==> src/rtl/axi_dma_2d_issuer.sv <==
// 2D DMA job issuer: turns one (row length x repetitions) job into one backend
// burst request per row, then reports completion once every row has finished.
module axi_dma_2d_issuer #(
  parameter int unsigned AddrWidth      = 32,
  parameter int unsigned IdWidth        = 4,
  parameter int unsigned RepWidth       = 32,
  parameter int unsigned JobIdWidth     = 8,
  parameter int unsigned MaxOutstanding = 16,
  localparam int unsigned ReqWidth      = IdWidth + 3 * AddrWidth + 15
) (
  input  logic                  clk_i,
  input  logic                  rst_ni,
  input  logic                  job_valid_i,
  output logic                  job_ready_o,
  input  logic [AddrWidth-1:0]  job_src_i,
  input  logic [AddrWidth-1:0]  job_dst_i,
  input  logic [AddrWidth-1:0]  job_num_bytes_i,
  input  logic [AddrWidth-1:0]  job_src_stride_i,
  input  logic [AddrWidth-1:0]  job_dst_stride_i,
  input  logic [RepWidth-1:0]   job_num_reps_i,
  input  logic [IdWidth-1:0]    job_axi_id_i,
  input  logic [3:0]            job_cache_src_i,
  input  logic [3:0]            job_cache_dst_i,
  input  logic                  job_decouple_rw_i,
  input  logic                  job_deburst_i,
  output logic [JobIdWidth-1:0] job_id_o,
  output logic [ReqWidth-1:0]   burst_req_o,
  output logic                  burst_valid_o,
  input  logic                  burst_ready_i,
  input  logic                  trans_complete_i,
  output logic                  job_done_o,
  output logic [JobIdWidth-1:0] job_done_id_o,
  output logic                  busy_o
);

  localparam int unsigned CntWidth = $clog2(MaxOutstanding + 1);
  localparam logic [CntWidth-1:0] MaxCnt = CntWidth'(MaxOutstanding);

  // Handshake rule for both job and burst ports: a transfer happens on a rising
  // clock edge where valid and ready are both high; valid never waits on ready
  // and, once raised, valid and its payload hold until that edge.
  typedef enum logic [1:0] {IDLE, ISSUE, DRAIN, DONE} state_e;

  // Field order of burst_req_o, MSB first.
  typedef struct packed {
    logic [IdWidth-1:0]   id;
    logic [AddrWidth-1:0] src;
    logic [AddrWidth-1:0] dst;
    logic [AddrWidth-1:0] num_bytes;
    logic [3:0]           cache_src;
    logic [3:0]           cache_dst;
    logic [1:0]           burst_src;
    logic [1:0]           burst_dst;
    logic                 decouple_rw;
    logic                 deburst;
    logic                 serialize;
  } burst_req_t;

  state_e state_q, state_d;

  logic [IdWidth-1:0]    id_q;
  logic [AddrWidth-1:0]  src_q, dst_q, num_bytes_q, src_stride_q, dst_stride_q;
  logic [RepWidth-1:0]   rem_q;
  logic [3:0]            cache_src_q, cache_dst_q;
  logic                  decouple_q, deburst_q;
  logic [JobIdWidth-1:0] job_id_q, done_id_q;
  logic [CntWidth-1:0]   out_q, out_d;

  logic       job_hs, burst_hs, comp, zero_job;
  burst_req_t req;

  assign job_hs   = job_valid_i && job_ready_o;
  assign burst_hs = burst_valid_o && burst_ready_i;
  assign comp     = trans_complete_i && (out_q != '0);
  assign zero_job = (job_num_reps_i == '0) || (job_num_bytes_i == '0);

  always_comb begin
    out_d = out_q;
    if (burst_hs && !comp) out_d = out_q + CntWidth'(1);
    else if (!burst_hs && comp) out_d = out_q - CntWidth'(1);
  end

  always_ff @(posedge clk_i or negedge rst_ni) begin
    if (!rst_ni) state_q <= IDLE;
    else         state_q <= state_d;
  end

  // DRAIN looks at the next count so DONE follows the final completion directly.
  always_comb begin
    state_d = state_q;
    case (state_q)
      IDLE:    if (job_hs) state_d = zero_job ? DONE : ISSUE;
      ISSUE:   if (burst_hs && (rem_q == RepWidth'(1))) state_d = DRAIN;
      DRAIN:   if (out_d == '0) state_d = DONE;
      DONE:    state_d = IDLE;
      default: state_d = IDLE;
    endcase
  end

  always_comb begin
    job_ready_o   = (state_q == IDLE);
    burst_valid_o = (state_q == ISSUE) && (out_q < MaxCnt);
    job_done_o    = (state_q == DONE);
    busy_o        = (state_q != IDLE) || (out_q != '0);
  end

  always_ff @(posedge clk_i or negedge rst_ni) begin
    if (!rst_ni) begin
      id_q         <= '0;
      src_q        <= '0;
      dst_q        <= '0;
      num_bytes_q  <= '0;
      src_stride_q <= '0;
      dst_stride_q <= '0;
      rem_q        <= '0;
      cache_src_q  <= '0;
      cache_dst_q  <= '0;
      decouple_q   <= 1'b0;
      deburst_q    <= 1'b0;
      job_id_q     <= '0;
      done_id_q    <= '0;
      out_q        <= '0;
    end else begin
      if (job_hs) begin
        id_q         <= job_axi_id_i;
        src_q        <= job_src_i;
        dst_q        <= job_dst_i;
        num_bytes_q  <= job_num_bytes_i;
        src_stride_q <= job_src_stride_i;
        dst_stride_q <= job_dst_stride_i;
        rem_q        <= job_num_reps_i;
        cache_src_q  <= job_cache_src_i;
        cache_dst_q  <= job_cache_dst_i;
        decouple_q   <= job_decouple_rw_i;
        deburst_q    <= job_deburst_i;
        done_id_q    <= job_id_q;
        job_id_q     <= job_id_q + JobIdWidth'(1);
      end
      if (burst_hs) begin
        src_q <= src_q + src_stride_q;
        dst_q <= dst_q + dst_stride_q;
        rem_q <= rem_q - RepWidth'(1);
      end
      out_q <= out_d;
    end
  end

  // The request is zeroed outside ISSUE so idle/reset shows an all-zero bus.
  always_comb begin
    req = '0;
    if (state_q == ISSUE) begin
      req.id          = id_q;
      req.src         = src_q;
      req.dst         = dst_q;
      req.num_bytes   = num_bytes_q;
      req.cache_src   = cache_src_q;
      req.cache_dst   = cache_dst_q;
      req.burst_src   = 2'b01;
      req.burst_dst   = 2'b01;
      req.decouple_rw = decouple_q;
      req.deburst     = deburst_q;
      req.serialize   = 1'b1;
    end
  end

  assign burst_req_o   = req;
  assign job_id_o      = job_id_q;
  assign job_done_id_o = done_id_q;

  stray_complete_chk : assert property (@(posedge clk_i) disable iff (!rst_ni)
    !(trans_complete_i && (out_q == '0)))
    else $warning("trans_complete_i with no outstanding rows is ignored");

endmodule
==> config.mk <==
export PLATFORM = ihp-sg13g2
export DESIGN_NAME = axi_dma_2d_issuer
export DESIGN_NICKNAME = d
export VERILOG_FILES = /design/src/rtl/axi_dma_2d_issuer.sv
export SDC_FILE = /design/constraint.sdc
export NUM_CORES = 1
export LEC_CHECK = 0
export BUFFER_PORTS_ARGS = -buffer_cell sg13g2_buf_2
export CAP_MARGIN = 20
export CELL_PAD_IN_SITES_DETAIL_PLACEMENT = 1
export CELL_PAD_IN_SITES_GLOBAL_PLACEMENT = 2
export CORE_AREA = 20 20 295 298
export DETAILED_ROUTE_END_ITERATION = 6
export DIE_AREA = 0 0 315 318
export PLACE_DENSITY_LB_ADDON = 0.1
export SLEW_MARGIN = 5
export SYNTH_ARGS = -nofsm -noshare
export SYNTH_HDL_FRONTEND = slang
export SYNTH_SLANG_ARGS = --single-unit
==> constraint.sdc <==
create_clock -name clk_i -period 2.7 [get_ports clk_i]
set_input_delay 0.675 -clock clk_i [delete_from_list [all_inputs] [get_ports clk_i]]
set_output_delay 0.675 -clock clk_i [all_outputs]
set_load 0.02 [all_outputs]
Word-level counts from Yosys, hierarchy flattened
Index checks and enable logic that the tools add are counted.
{"block": "classes", "n_mux": 14, "n_addsub": 6, "n_eq_ne": 7, "order_cmp": 1, "reduce_logical": 19}
{"cell": "2-to-1 mux 32 bit", "n": 6}
{"cell": "2-to-1 mux 115 bit", "n": 1}
{"cell": "adder 32 bit", "n": 2}
{"cell": "logical NOT 32 bit", "n": 2}
{"cell": "equality test 32 x 1 -> 1 bit (second input constant)", "n": 1}
{"cell": "subtractor 32 x 1 -> 32 bit (second input constant)", "n": 1}
{"cell": "2-to-1 mux 5 bit", "n": 2}
{"cell": "adder 8 x 1 -> 8 bit (second input constant)", "n": 1}
{"cell": "2-to-1 mux 2 bit", "n": 4}
{"cell": "case mux 2 bit (4 select lines)", "n": 1}
{"cell": "logical AND 1 bit", "n": 7}
{"cell": "adder 5 x 1 -> 5 bit (second input constant)", "n": 1}
{"cell": "logical NOT 5 bit", "n": 1}
{"cell": "< comparator 5 bit (second input constant)", "n": 1}
{"cell": "nonzero test 5 bit", "n": 1}
{"cell": "subtractor 5 x 1 -> 5 bit (second input constant)", "n": 1}
{"cell": "equality test 2 bit (second input constant)", "n": 2}
{"cell": "inequality test 2 bit (second input constant)", "n": 2}
{"cell": "nonzero test 2 bit", "n": 2}
{"cell": "AND reduction 3 bit", "n": 1}
{"cell": "equality test 2 x 1 -> 1 bit (second input constant)", "n": 1}
{"cell": "logical NOT 1 bit", "n": 2}
{"cell": "logical NOT 2 bit", "n": 1}
{"cell": "logical OR 1 bit", "n": 2}
{"cell": "inequality test 2 x 1 -> 1 bit (second input constant)", "n": 1}
{"block": "totals", "out_inout_bits": 135, "ff_bits": 229, "in_bits": 211, "word_cells": 62}

Depth between registers and ports, before layout
Gate-level depths: netlist of run 1.
{"block": "logic_depth", "depth_word": 10, "ltp_mapped": 18, "ltp_nobuf": 14}

Least setup slack after synthesis of run 1
OpenSTA, ideal clock, no wires.
{"block": "synth_timing", "path_kind": "register to register", "startpoint": "reg src_stride_q[0]", "endpoint": "reg src_q[23]", "t_required_ns": 2.572, "slack_ns": 0.269, "arrival_time_ns": 2.303, "period_less_slack_ns": 2.431, "path_stages_with_launch": 19, "path_buffers": 4, "setup_ns": 0.128, "path_cell_list": "dfrbpq_1 buf_8 nand3_1 a221oi_1 a221oi_1 buf_4 or3_1 buf_4 a221oi_1 nor4_1 nor4_1 nor4_2 o21ai_1 and3_1 buf_8 a221oi_1 nor4_1 a21o_1 nor4_2"}
{"block": "synth_between", "elab_chain_len": 2}
{"element": "start, declared", "line": "62", "text": "logic [AddrWidth-1:0] src_q, dst_q, num_bytes_q, src_stride_q, dst_stride_q;"}
{"element": "start signal, assigned", "line": "129", "text": "src_stride_q <= job_src_stride_i;"}
{"element": "adder 32 bit", "line": "140", "text": "src_q <= src_q + src_stride_q;"}
{"element": "2-to-1 mux 32 bit", "line": "139", "text": "if (burst_hs) begin"}
{"element": "end signal, assigned", "line": "126", "text": "src_q <= job_src_i;"}
{"element": "end signal, assigned", "line": "140"}
{"element": "end, declared", "line": "62"}
No other way between the ends.
A chain may end at the register's enable or synchronous reset.

Final worst setup path of run 1
{"block": "layout_timing", "startpoint": "reg src_stride_q[0]", "endpoint": "reg src_q[19]"}
Same word-level chain as after synthesis.

==> results of run 1 <==
kinds of logic after synthesis:
kind of cell	share of synthesized area, %
simple gates	21.9
compound gates	14.7
buf+inv	9.24
flops	42.9
mux	7.08
xor+xnor	4.16
other cells	0.0277
state kept, by name, indices dropped and copies added (netlist names), 4 cells and up:
register,flops
dst_stride_q,32
src_stride_q,32
id_q,4
rem_q,32
cache_dst_q,4
num_bytes_q,32
cache_src_q,4
job_id_o,8
out_q,5
job_done_id_o,8
src_q,32
dst_q,32
cells in the mapped netlist (all sizes together) (18+ instances only):
| cell type | count | area [um^2] |
|---|---|---|
| a21o | 18 | 229 |
| a21oi | 108 | 985 |
| a221oi | 48 | 697 |
| a22oi | 26 | 282 |
| and2 | 138 | 1250 |
| buf | 229 | 1790 |
| dfrbpq | 229 | 11200 |
| inv | 116 | 631 |
| mux2 | 102 | 1850 |
| nand2 | 122 | 885 |
| nand2b | 21 | 191 |
| nand3 | 78 | 708 |
| nand4 | 24 | 261 |
| nor2 | 107 | 780 |
| nor3 | 49 | 452 |
| nor4 | 43 | 512 |
| o21ai | 183 | 1660 |
| or2 | 18 | 163 |
| xnor2 | 40 | 581 |
| xor2 | 35 | 508 |
timing repair:
item	4_1_cts	5_1_grt
endpoints found under the hold margin	0	0
hold buffers	0	0
setup buffers	1	32
resized for setup	4	14
pin swaps	1	19
endpoints found under the setup margin	2	16
through the flow:
step	hold slack (ns)	total power (W)
after floorplan	0.274	0.0135
after global routing	0.313	0.0202
final	0.291	0.0189
after CTS	0.294	0.0189
after global placement	0.276	0.0156
after detailed placement	0.280	0.0157
worst max-delay path by stage:
| stage | from | end | cells past startpoint | slack, ns |
|---|---|---|---|---|
| final | src_stride_q[0] | src_q[19] | 21 | 0.01 |
| after global routing | src_stride_q[0] | src_q[19] | 21 | -0.17 |
| after CTS | src_q[0] | src_q[22] | 14 | -0.005 |
| after detailed placement | src_q[0] | src_q[22] | 14 | -0.04 |
| after global placement | src_q[0] | src_q[23] | 14 | 0.004 |
| after floorplan | src_stride_q[0] | src_q[23] | 18 | 0.27 |
power by group through the flow:
stage               Clock [W]  Sequential [W]  Combinational, W
CTS                   0.00310         0.00804           0.00773
detailed placement          0         0.00806           0.00766
global route          0.00323         0.00822           0.00871
finish                0.00306         0.00802           0.00782
global placement            0         0.00802           0.00754
floorplan                   0         0.00716           0.00632
layout make-up:
type	count	area (um^2)
repair buffers	542	4610
tie cells	2	14.5
fillers	5345	43900
flip-flops and latches	229	11200
clock buffers	42	1690
inverters	116	631
multi-input cells	1203	12600
routing by layer:
metal	up-vias	part of all wire [%]	track usage (%)	routed length (um)
Metal5	-	0.046	0	33
Metal4	4	1.1	0	820
Metal3	143	46	15.4	33300
Metal2	6182	52	21.3	37500
Metal1	6885	-	-	-
worst register-to-register path: cells and delay by family, from the launching register on:
family                 cells  stage delay (ns)
and+or+nand+nor            6             0.79
buffers and inverters     10             0.86
AOI/OAI and AO/OA          5             0.70
DFF                        1             0.20
==> metrics.md, run 1 <==
| Metric | Value |
|---|---|
| CTS Sinks | 229 |
| P_leak | between 2000 and 3000 nW |
| CTS Buf Count | 38 |
| Fin util | 41.2% |
| Startpoint types | register |
| # port buffers | roughly 340 |
| Finished Layout Cells | ~2100 |
| Die X-Extent | about 320 um |
| Worst skew pair latency | a little over 0.3 ns |
| WP data required | ~2.9 ns |
| Highest-delay cell along the critical path | or3_2 |
| Die area | around 100000 um^2 |
| Max Clock Freq | roughly 370 MHz |
| R2R cell count | 21 |
| Ant. Diodes | 0 |
| Total global-route track usage | 9.05% |
| Worst min path class | register to register |
| Peak supply drop | between 10000 and 15000 uV |
| Routed WL per cell | about 34 um |
| First-pass DRT Iterations | 4 |
| Commonest non-fill, non-tap cell in the layout | buf_2 |
| Initial DRC count | 542 |
| I/O pins | between 300 and 400 |
| Yosys warnings | 1 |
| Worst-path maximum fanout | 5 |
| Synth Flop Type | dfrbpq_1 |
| Global route overflow | 0 |
| Clock-pin slew on the worst setup and hold paths | 0.03 ns |
| Antenna Nets Post-Route | 0 |
| Worst Tran Pin Value | approximately 0.62 ns |
| Final setup viols | 0 |
| Clock power share | 16.2% |
| Worst path max stage delay | ~0.26 ns |
| Sw frac | between 30% and 40% |
| Tap cell count | 0 |
| CTS Buffer Depth | 3 |
| Final net count | 2343 |
| Initial core utilization | a little over a third |
| Final hold vios | 0 |
| Bufs and invs on worst path | 10 |
| FF-to-FF End | src_q[19] |
| Avg Inst Size Synth | ~15 um^2 |
| Slew HR | about three quarters |
| Final WS setup | 0.0137 ns |
| Fraction of layout cells with a size suffix above 1 | about a fifth |
| Final wirelength | between 70 and 80 mm |
| CTS tree | done |
| Placed cells | 2060 |
| Initial antenna violation count | 0 |
| Largest net degree at the start of global routing | 9 |
| Routability Congestion | between 0.5 and 0.6 |
| CP endpoint kind | register |
| Crit path top cell by count | buf_1 |
| Vias in the first global route | roughly 14000 |
| CP arrival | between 2 and 3 ns |
| Pint | roughly 0.012 W |
| Logic gate share of total power | 41.4% |
| Area grow syn2layout | 17.7% |
| Total number of vias | about 13000 |
| Drt drc | 0 |
| First-pass GRT wire length | ~110 mm |
| Status | completed |
| Max-fanout violation count | 0 |
| Fin crit period | around 2.7 ns |
| Hold Crit Start | job_done_id_o[3] |
| Area post-placement | around 29000 um^2 |
| DP Worst Slack | -0.0366 ns |
| Row count | 72 |
| Chip height | between 300 and 400 um |
| Commonest cells after routing, fill and taps aside | buf_2, dfrbpq_1, buf_1 |
| Max Cap Viol | 0 |
| Reg power frac | 42.4% |
| CTS Root Cell | buf_8 |
| Fin area | slightly above 30000 um^2 |
| Unrepaired setup endpoints after global routing | yes |
| Placed wire-length estimate | 57.9 mm |
| Final Cycle Share | ~99% |
| Reg2Reg Setup Slack | between 0.01 and 0.015 ns |
| Final Slew Violations | 0 |
| Setup tns final | 0 ns |
| Crit Path Class | register to register |
| Htree depth | 3 |
| CP delay by family, top | buffers and inverters |
| Net Switching | between 0.006 and 0.007 W |
| Seq cells post-synth | 229 |
| Clk_skew | approximately 0.011 ns |
| Synthesized cell area | 26200 um^2 |
| Crit-path cells | nand3_1 -> a221oi_1 -> a221oi_1 -> or3_2 -> a221oi_1 -> buf_2 -> nor4_2 -> nor4_2 -> buf_1 -> buf_1 -> buf_1 -> buf_1 -> buf_1 -> buf_1 -> buf_1 -> buf_1 -> buf_1 -> nor4_2 -> nand3_1 -> o21ai_1 -> a21oi_1 |
| Hold Path Depth | 2 |
| Worst min-delay path endpoint | job_done_id_o[3] |
| PwrDens | roughly 610 nW/um^2 |
| Cells after Synth | ~1800 |
| Via/cell ratio | 6.19 |
| Sequential-to-total area share from yosys stat | 42.9% |
| Post-synthesis cell type count | 33 |
| Core area | roughly 75000 um^2 |
| Worst r2r src | src_stride_q[0] |
Power figures use the tool's default switching activity.
==> inputs of run 2 (changes only) <==
--- a/config.mk
+++ b/config.mk
@@ -12,6 +12,7 @@
 export CORE_AREA = 20 20 295 298
 export DETAILED_ROUTE_END_ITERATION = 6
 export DIE_AREA = 0 0 315 318
+export GPL_ROUTABILITY_DRIVEN = 0
 export PLACE_DENSITY_LB_ADDON = 0.1
 export SLEW_MARGIN = 5
 export SYNTH_ARGS = -nofsm -noshare
==> constraint.sdc (replaced) <==
create_clock -name clk_i -period 3.39 [get_ports clk_i]
set_input_delay 0.8475 -clock clk_i [delete_from_list [all_inputs] [get_ports clk_i]]
set_output_delay 0.8475 -clock clk_i [all_outputs]
set_load 0.01 [all_outputs]
==> metrics.md, run 2 (synthesis results as in run 1) <==
| Metric | Value |
|---|---|
| Status | completed |
| Placed cells | 2043 (-0.83%) |
| FF-to-FF End | src_q[22] |
| Routed WL per cell | 34.1 um (+1.5%) |
| Peak supply drop | 6080 uV (-44%) |
| Antenna Nets Post-Route | 0 (unchanged) |
| Post_cts resized | 0 (-4) |
| PwrDens | 482 nW/um^2 (-21%) |
| Die area | 100000 um^2 (unchanged) |
| R2R cell count | 14 (-33%) |
| Pwr Total | 0.0146 W (-23%) |
| Final wirelength | 71.1 mm (-0.80%) |
| Worst skew pair latency | 0.32 ns (about the same) |
| Total number of vias | 13015 (-1.5%) |
| CTS Buf Count | 38 (unchanged) |
| Unrepaired setup endpoints after global routing | no |
| Chip height | 318 um (unchanged) |
| Via/cell ratio | 6.24 (+0.81%) |
| Setup tns final | 0 ns (unchanged) |
| CTS Buffer Depth | 3 (unchanged) |
| Crit Path Class | register to register |
| Total global-route track usage | 9.07% (+0.023 points) |
| Multi-input gate area | 12500 um^2 (-0.73%) |
| Max Cap Viol | 0 (unchanged) |
| Reg2Reg Setup Slack | 0.52 ns (+0.50 ns) |
| Max Clock Freq | 348 MHz (-6.5%) |
| Drt drc | 0 (unchanged) |
| Hold Path Depth | 1 (-1) |
| Area grow syn2layout | 15.8% |
| Commonest cells after routing, fill and taps aside | buf_2, dfrbpq_1, o21ai_1 |
| FILL cells | 5360 (+0.28%) |
| Initial DRC count | 468 (-14%) |
| Final setup viols | 0 (unchanged) |
| Fin util | 40.5% (-0.65 points) |
| Worst min-delay path endpoint | job_id_o[7] |
| Startpoint types | register |
| Hold Buf Count CTS | 0 (unchanged) |
| Worst Tran Pin Value | 0.532 ns (-0.0917 ns) |
| Htree depth | 3 (unchanged) |
| Clock-pin slew on the worst setup and hold paths | 0.03 ns (about the same) |
| Worst hold slack | 0.294 ns (+0.00338 ns) |
| I/O pins | 346 (unchanged) |
| Metal2 WL | 37.3 mm (-0.68%) |
| Die X-Extent | 315 um (unchanged) |
| Largest net degree at the start of global routing | 9 (unchanged) |
| WP data required | 3.57 ns (+0.69 ns) |
| Tap cell count | 0 (unchanged) |
| Global route overflow | 0 (unchanged) |
| Row count | 72 (unchanged) |
| CTS Root Cell | buf_8 |
| Worst min path class | register to register |
| Final Slew Violations | 0 (unchanged) |
| Flip-flop and latch area | 11200 um^2 (about the same) |
| CTS Sinks | 229 (unchanged) |
| Initial antenna violation count | 0 (unchanged) |
| Commonest non-fill, non-tap cell in the layout | buf_2 |
| Final net count | 2294 (-2.1%) |
| Hold Crit Start | job_id_o[7] |
| # port buffers | 343 (unchanged) |
| Worst r2r src | src_q[0] |
| Fraction of layout cells with a size suffix above 1 | 19.2% (-0.64 points) |
| CTS tree | done |
| Fin crit period | 2.87 ns (+0.188 ns) |
| Initial core utilization | 35.0% (unchanged) |
| First-pass GRT wire length | 106 mm (+0.68%) |
| CP arrival | 3.05 ns (+0.18 ns) |
| CP endpoint kind | register |
| Metal3 WL | 33.1 mm (-0.43%) |
| Setup Fix Bufs, Post-CTS | 0 (-1) |
| Finished Layout Cells | 2085 (-2.3%) |
| Placed wire-length estimate | 57.2 mm (-1.1%) |
| Core area | 74700 um^2 (unchanged) |
| Final Cycle Share | 84.8% (-15 points) |
| Max-fanout violation count | 0 (unchanged) |
| First-pass DRT Iterations | 4 (unchanged) |
| Vias in the first global route | 14428 (-0.097%) |
| Wire length on Metal4 | 680 um (-17%) |
| Clk_skew | 0.0137 ns (+0.00311 ns) |
| Slew HR | 78.8% (+3.7 points) |
| Max Used Layer | Metal4 |
| Ant. Diodes | 0 (unchanged) |
| Final hold vios | 0 (unchanged) |
| Worst-path maximum fanout | 6 (+1) |
| P_leak | 2760 nW (+0.97%) |
==> run 2: stage by stage <==
| step | setup slack, ns | instance area [um^2] |
|---|---|---|
| 6_report | 0.516 | 30300 |
| 4_1_cts | 0.548 | 30300 |
| 5_1_grt | 0.232 | 30300 |
| 3_3_place_gp | 0.647 | 28600 |
| 3_5_place_dp | 0.569 | 28600 |
| 2_1_floorplan | 0.959 | 26200 |
==> run 2: how the worst max path moves through the flow <==
stage                          from         endpoint  slack, ns  depth (start not counted)
floorplan           src_stride_q[0]        src_q[23]       0.96                         18
global placement           src_q[0]        src_q[23]       0.65                         14
detailed placement         src_q[0]        src_q[29]       0.57                         14
CTS                      state_q[0]  burst_req_o[92]       0.55                          7
global route               src_q[0]        src_q[29]       0.23                         14
finish                     src_q[0]        src_q[22]       0.52                         14
==> run 2: cell type report <==
| cell class | count | area share [%] |
|---|---|---|
| clock buffers | 42 | 5.57 |
| inverters | 116 | 2.08 |
| multi-input cells | 1203 | 41.3 |
| flip-flops and latches | 229 | 37.0 |
| tie cells | 2 | 0.0479 |
| repair buffers | 493 | 14.0 |
==> run 2: report_power, final <==
part | switching (W) | total [W] | internal, W
logic | 0.00321 | 0.00575 | 0.00255
registers | 0.000954 | 0.00639 | 0.00544
clock network | 0.000871 | 0.00246 | 0.00159
==> run 2: metal layers <==
layer	GRT usage (%)	vias to the layer above
Metal2	21.3	6117
Metal5	0	-
Metal4	0.0335	0
Metal1	-	6787
Metal3	15.4	111
==> run 2: critical path, stage by stage, from the launching register on <==
cell and delay (ns):
dfrbpq_1 0.24, nand3_1 0.15, a221oi_1 0.27, a221oi_1 0.25
or3_1 0.27, a221oi_1 0.24, nor4_1 0.14, nor4_1 0.27
nor4_2 0.11, o21ai_1 0.20, and3_1 0.21, a21oi_1 0.06
xnor2_1 0.12, o21ai_1 0.08, a221oi_1 0.13
==> inputs of run 3 (changes only) <==
==> constraint.sdc (replaced) <==
create_clock -name clk_i -period 2.8 [get_ports clk_i]
set_input_delay 0.7 -clock clk_i [delete_from_list [all_inputs] [get_ports clk_i]]
set_output_delay 0.7 -clock clk_i [all_outputs]
set_load 0.01 [all_outputs]
==> metrics.md, run 3 (synthesis results as in run 1) <==
| Metric | Value |
|---|---|
| Fin util | 40.9% (+0.39 points) |
| Final Cycle Share | 94.0% (+9.3 points) |
| Final wirelength | 71.6 mm (+0.65%) |
| FF-to-FF End | src_q[23] |
| Hold Path Depth | 2 (+1) |
| Final setup viols | 0 (unchanged) |
| Drt drc | 0 (unchanged) |
| P_leak | 2740 nW (-0.64%) |
| Htree depth | 3 (unchanged) |
| Slew HR | 83.0% (+4.2 points) |
| Initial core utilization | 35.0% (unchanged) |
| Via/cell ratio | 6.23 (-0.18%) |
| CTS Sinks | 229 (unchanged) |
| R2R cell count | 16 (+2) |
| # port buffers | 343 (unchanged) |
| Antenna Nets Post-Route | 0 (unchanged) |
| Tap cell count | 0 (unchanged) |
| Peak supply drop | 11000 uV (+82%) |
| Worst Tran Pin Value | 0.426 ns (-0.106 ns) |
| Metal3 WL | 33.1 mm (-0.19%) |
| Area post-placement | 28700 um^2 (+0.43%) |
| Multi-input gate area | 12600 um^2 (+0.35%) |
| Fin crit period | 2.63 ns (-0.241 ns) |
| I/O pins | 346 (unchanged) |
| Metal2 WL | 37.8 mm (+1.5%) |
| Wire length on Metal4 | 623 um (-8.4%) |
| Final WS setup | 0.167 ns (-0.349 ns) |
| Final hold vios | 0 (unchanged) |
| Fraction of layout cells with a size suffix above 1 | 19.8% (+0.64 points) |
| First-pass DRT Iterations | 4 (unchanged) |
| CTS Buffer Depth | 3 (unchanged) |
| Startpoint types | register |
| CP arrival | 2.83 ns (-0.22 ns) |
| Area grow syn2layout | 16.9% |
| Crit Path Class | register to register |
| Fin area | 30600 um^2 (+0.97%) |
| Worst min path class | register to register |
| Total global-route track usage | 9.07% (about the same) |
| Flip-flop and latch area | 11200 um^2 (unchanged) |
| PwrDens | 585 nW/um^2 (+21%) |
| Commonest cells after routing, fill and taps aside | buf_2, dfrbpq_1, o21ai_1 |
| Reg2Reg Setup Slack | 0.17 ns (-0.35 ns) |
| Initial antenna violation count | 0 (unchanged) |
| Die area | 100000 um^2 (unchanged) |
| Max Clock Freq | 380 MHz (+9.2%) |
| Max-fanout violation count | 0 (unchanged) |
| CTS tree | done |
| Die X-Extent | 315 um (unchanged) |
| Routed WL per cell | 33.9 um (-0.45%) |
| Row count | 72 (unchanged) |
| Clock-pin slew on the worst setup and hold paths | 0.03 ns (about the same) |
| Core area | 74700 um^2 (unchanged) |
| Commonest non-fill, non-tap cell in the layout | buf_2 |
| Vias in the first global route | 14161 (-1.9%) |
| First-pass GRT wire length | 105 mm (-0.56%) |
| CTS Buf Count | 38 (unchanged) |
| WP data required | 2.99 ns (-0.58 ns) |
| CP endpoint kind | register |
| Worst r2r src | src_q[0] |
| Global route overflow | 0 (unchanged) |
| Clk_skew | 0.0127 ns (-0.000964 ns) |
| Finished Layout Cells | 2108 (+1.1%) |
| Final net count | 2317 (+1.0%) |
| DP Worst Slack | 0.0444 ns (-0.524 ns) |
| Status | completed |
| Max Cap Viol | 0 (unchanged) |
| Hold Crit Start | job_done_id_o[3] |
| Setup tns final | 0 ns (unchanged) |
| Final Slew Violations | 0 (unchanged) |
| FILL cells | 5319 (-0.76%) |
| Placed wire-length estimate | 57.9 mm (+1.2%) |
| Chip height | 318 um (unchanged) |
| Total number of vias | 13135 (+0.92%) |
| Ant. Diodes | 0 (unchanged) |
| CTS Root Cell | buf_8 |
| Placed cells | 2054 (+0.54%) |
| Largest net degree at the start of global routing | 9 (unchanged) |
| Worst min-delay path endpoint | job_done_id_o[3] |
| Initial DRC count | 587 (+25%) |
| Worst skew pair latency | 0.32 ns (about the same) |
| Worst-path maximum fanout | 6 (unchanged) |
## run 3: critical path, cell delays in order (launching register included)
cell and delay [ns]:
dfrbpq_1 0.24, nand3_1 0.13, a221oi_1 0.19, a221oi_1 0.12, buf_2 0.11, or3_1 0.22, a221oi_1 0.21, buf_2 0.14
nor4_2 0.06, nor4_2 0.20, nor4_2 0.09, o21ai_1 0.19, and3_1 0.21, a221oi_1 0.08, nor4_1 0.17, a21o_1 0.12
nor4_2 0.04
## run 3: where the power goes
group | switching (W) | total, W | internal, W
logic | 0.00394 | 0.00716 | 0.00322
clock network | 0.00106 | 0.00298 | 0.00192
registers | 0.00117 | 0.00776 | 0.00658
total | 0.00617 | 0.0179 | 0.0117
## run 3: layer usage
metal | global-route usage [%] | share of wire [%]
Metal5 | 0 | 0.0098
Metal3 | 15.2 | 46
Metal4 | 0 | 0.87
Metal2 | 21.6 | 53
## run 3: repair_timing
action / in CTS / in global routing
setup buffers: 0 / 12
gates resized for setup: 0 / 4
hold buffers: 0 / 0
setup endpoints to repair: 0 / 14
hold endpoints to repair: 0 / 0
## run 3: layout make-up
class / count / area share (%)
inverter: 116 / 2.06
clock buffer: 42 / 5.52
tie: 2 / 0.0475
timing repair buffer: 516 / 14.6
sequential: 229 / 36.7
multi-input combinational: 1203 / 41.0
## run 3: through the flow
step | hold WS, ns | total power (W)
after detailed placement | 0.284 | 0.0149
after global placement | 0.278 | 0.0147
final | 0.291 | 0.0179
after floorplan | 0.274 | 0.0127
after global routing | 0.304 | 0.0191
after CTS | 0.293 | 0.0179
## run 3: how the worst max path moves through the flow
stage,cells after the start,startpoint,slack (ns),end
3_5_place_dp,14,src_q[0],0.04,src_q[23]
2_1_floorplan,18,src_stride_q[0],0.37,src_q[23]
3_3_place_gp,14,src_q[0],0.12,src_q[23]
4_1_cts,14,src_q[0],0.04,src_q[23]
5_1_grt,16,src_q[0],-0.03,src_q[22]
6_report,16,src_q[0],0.17,src_q[23]
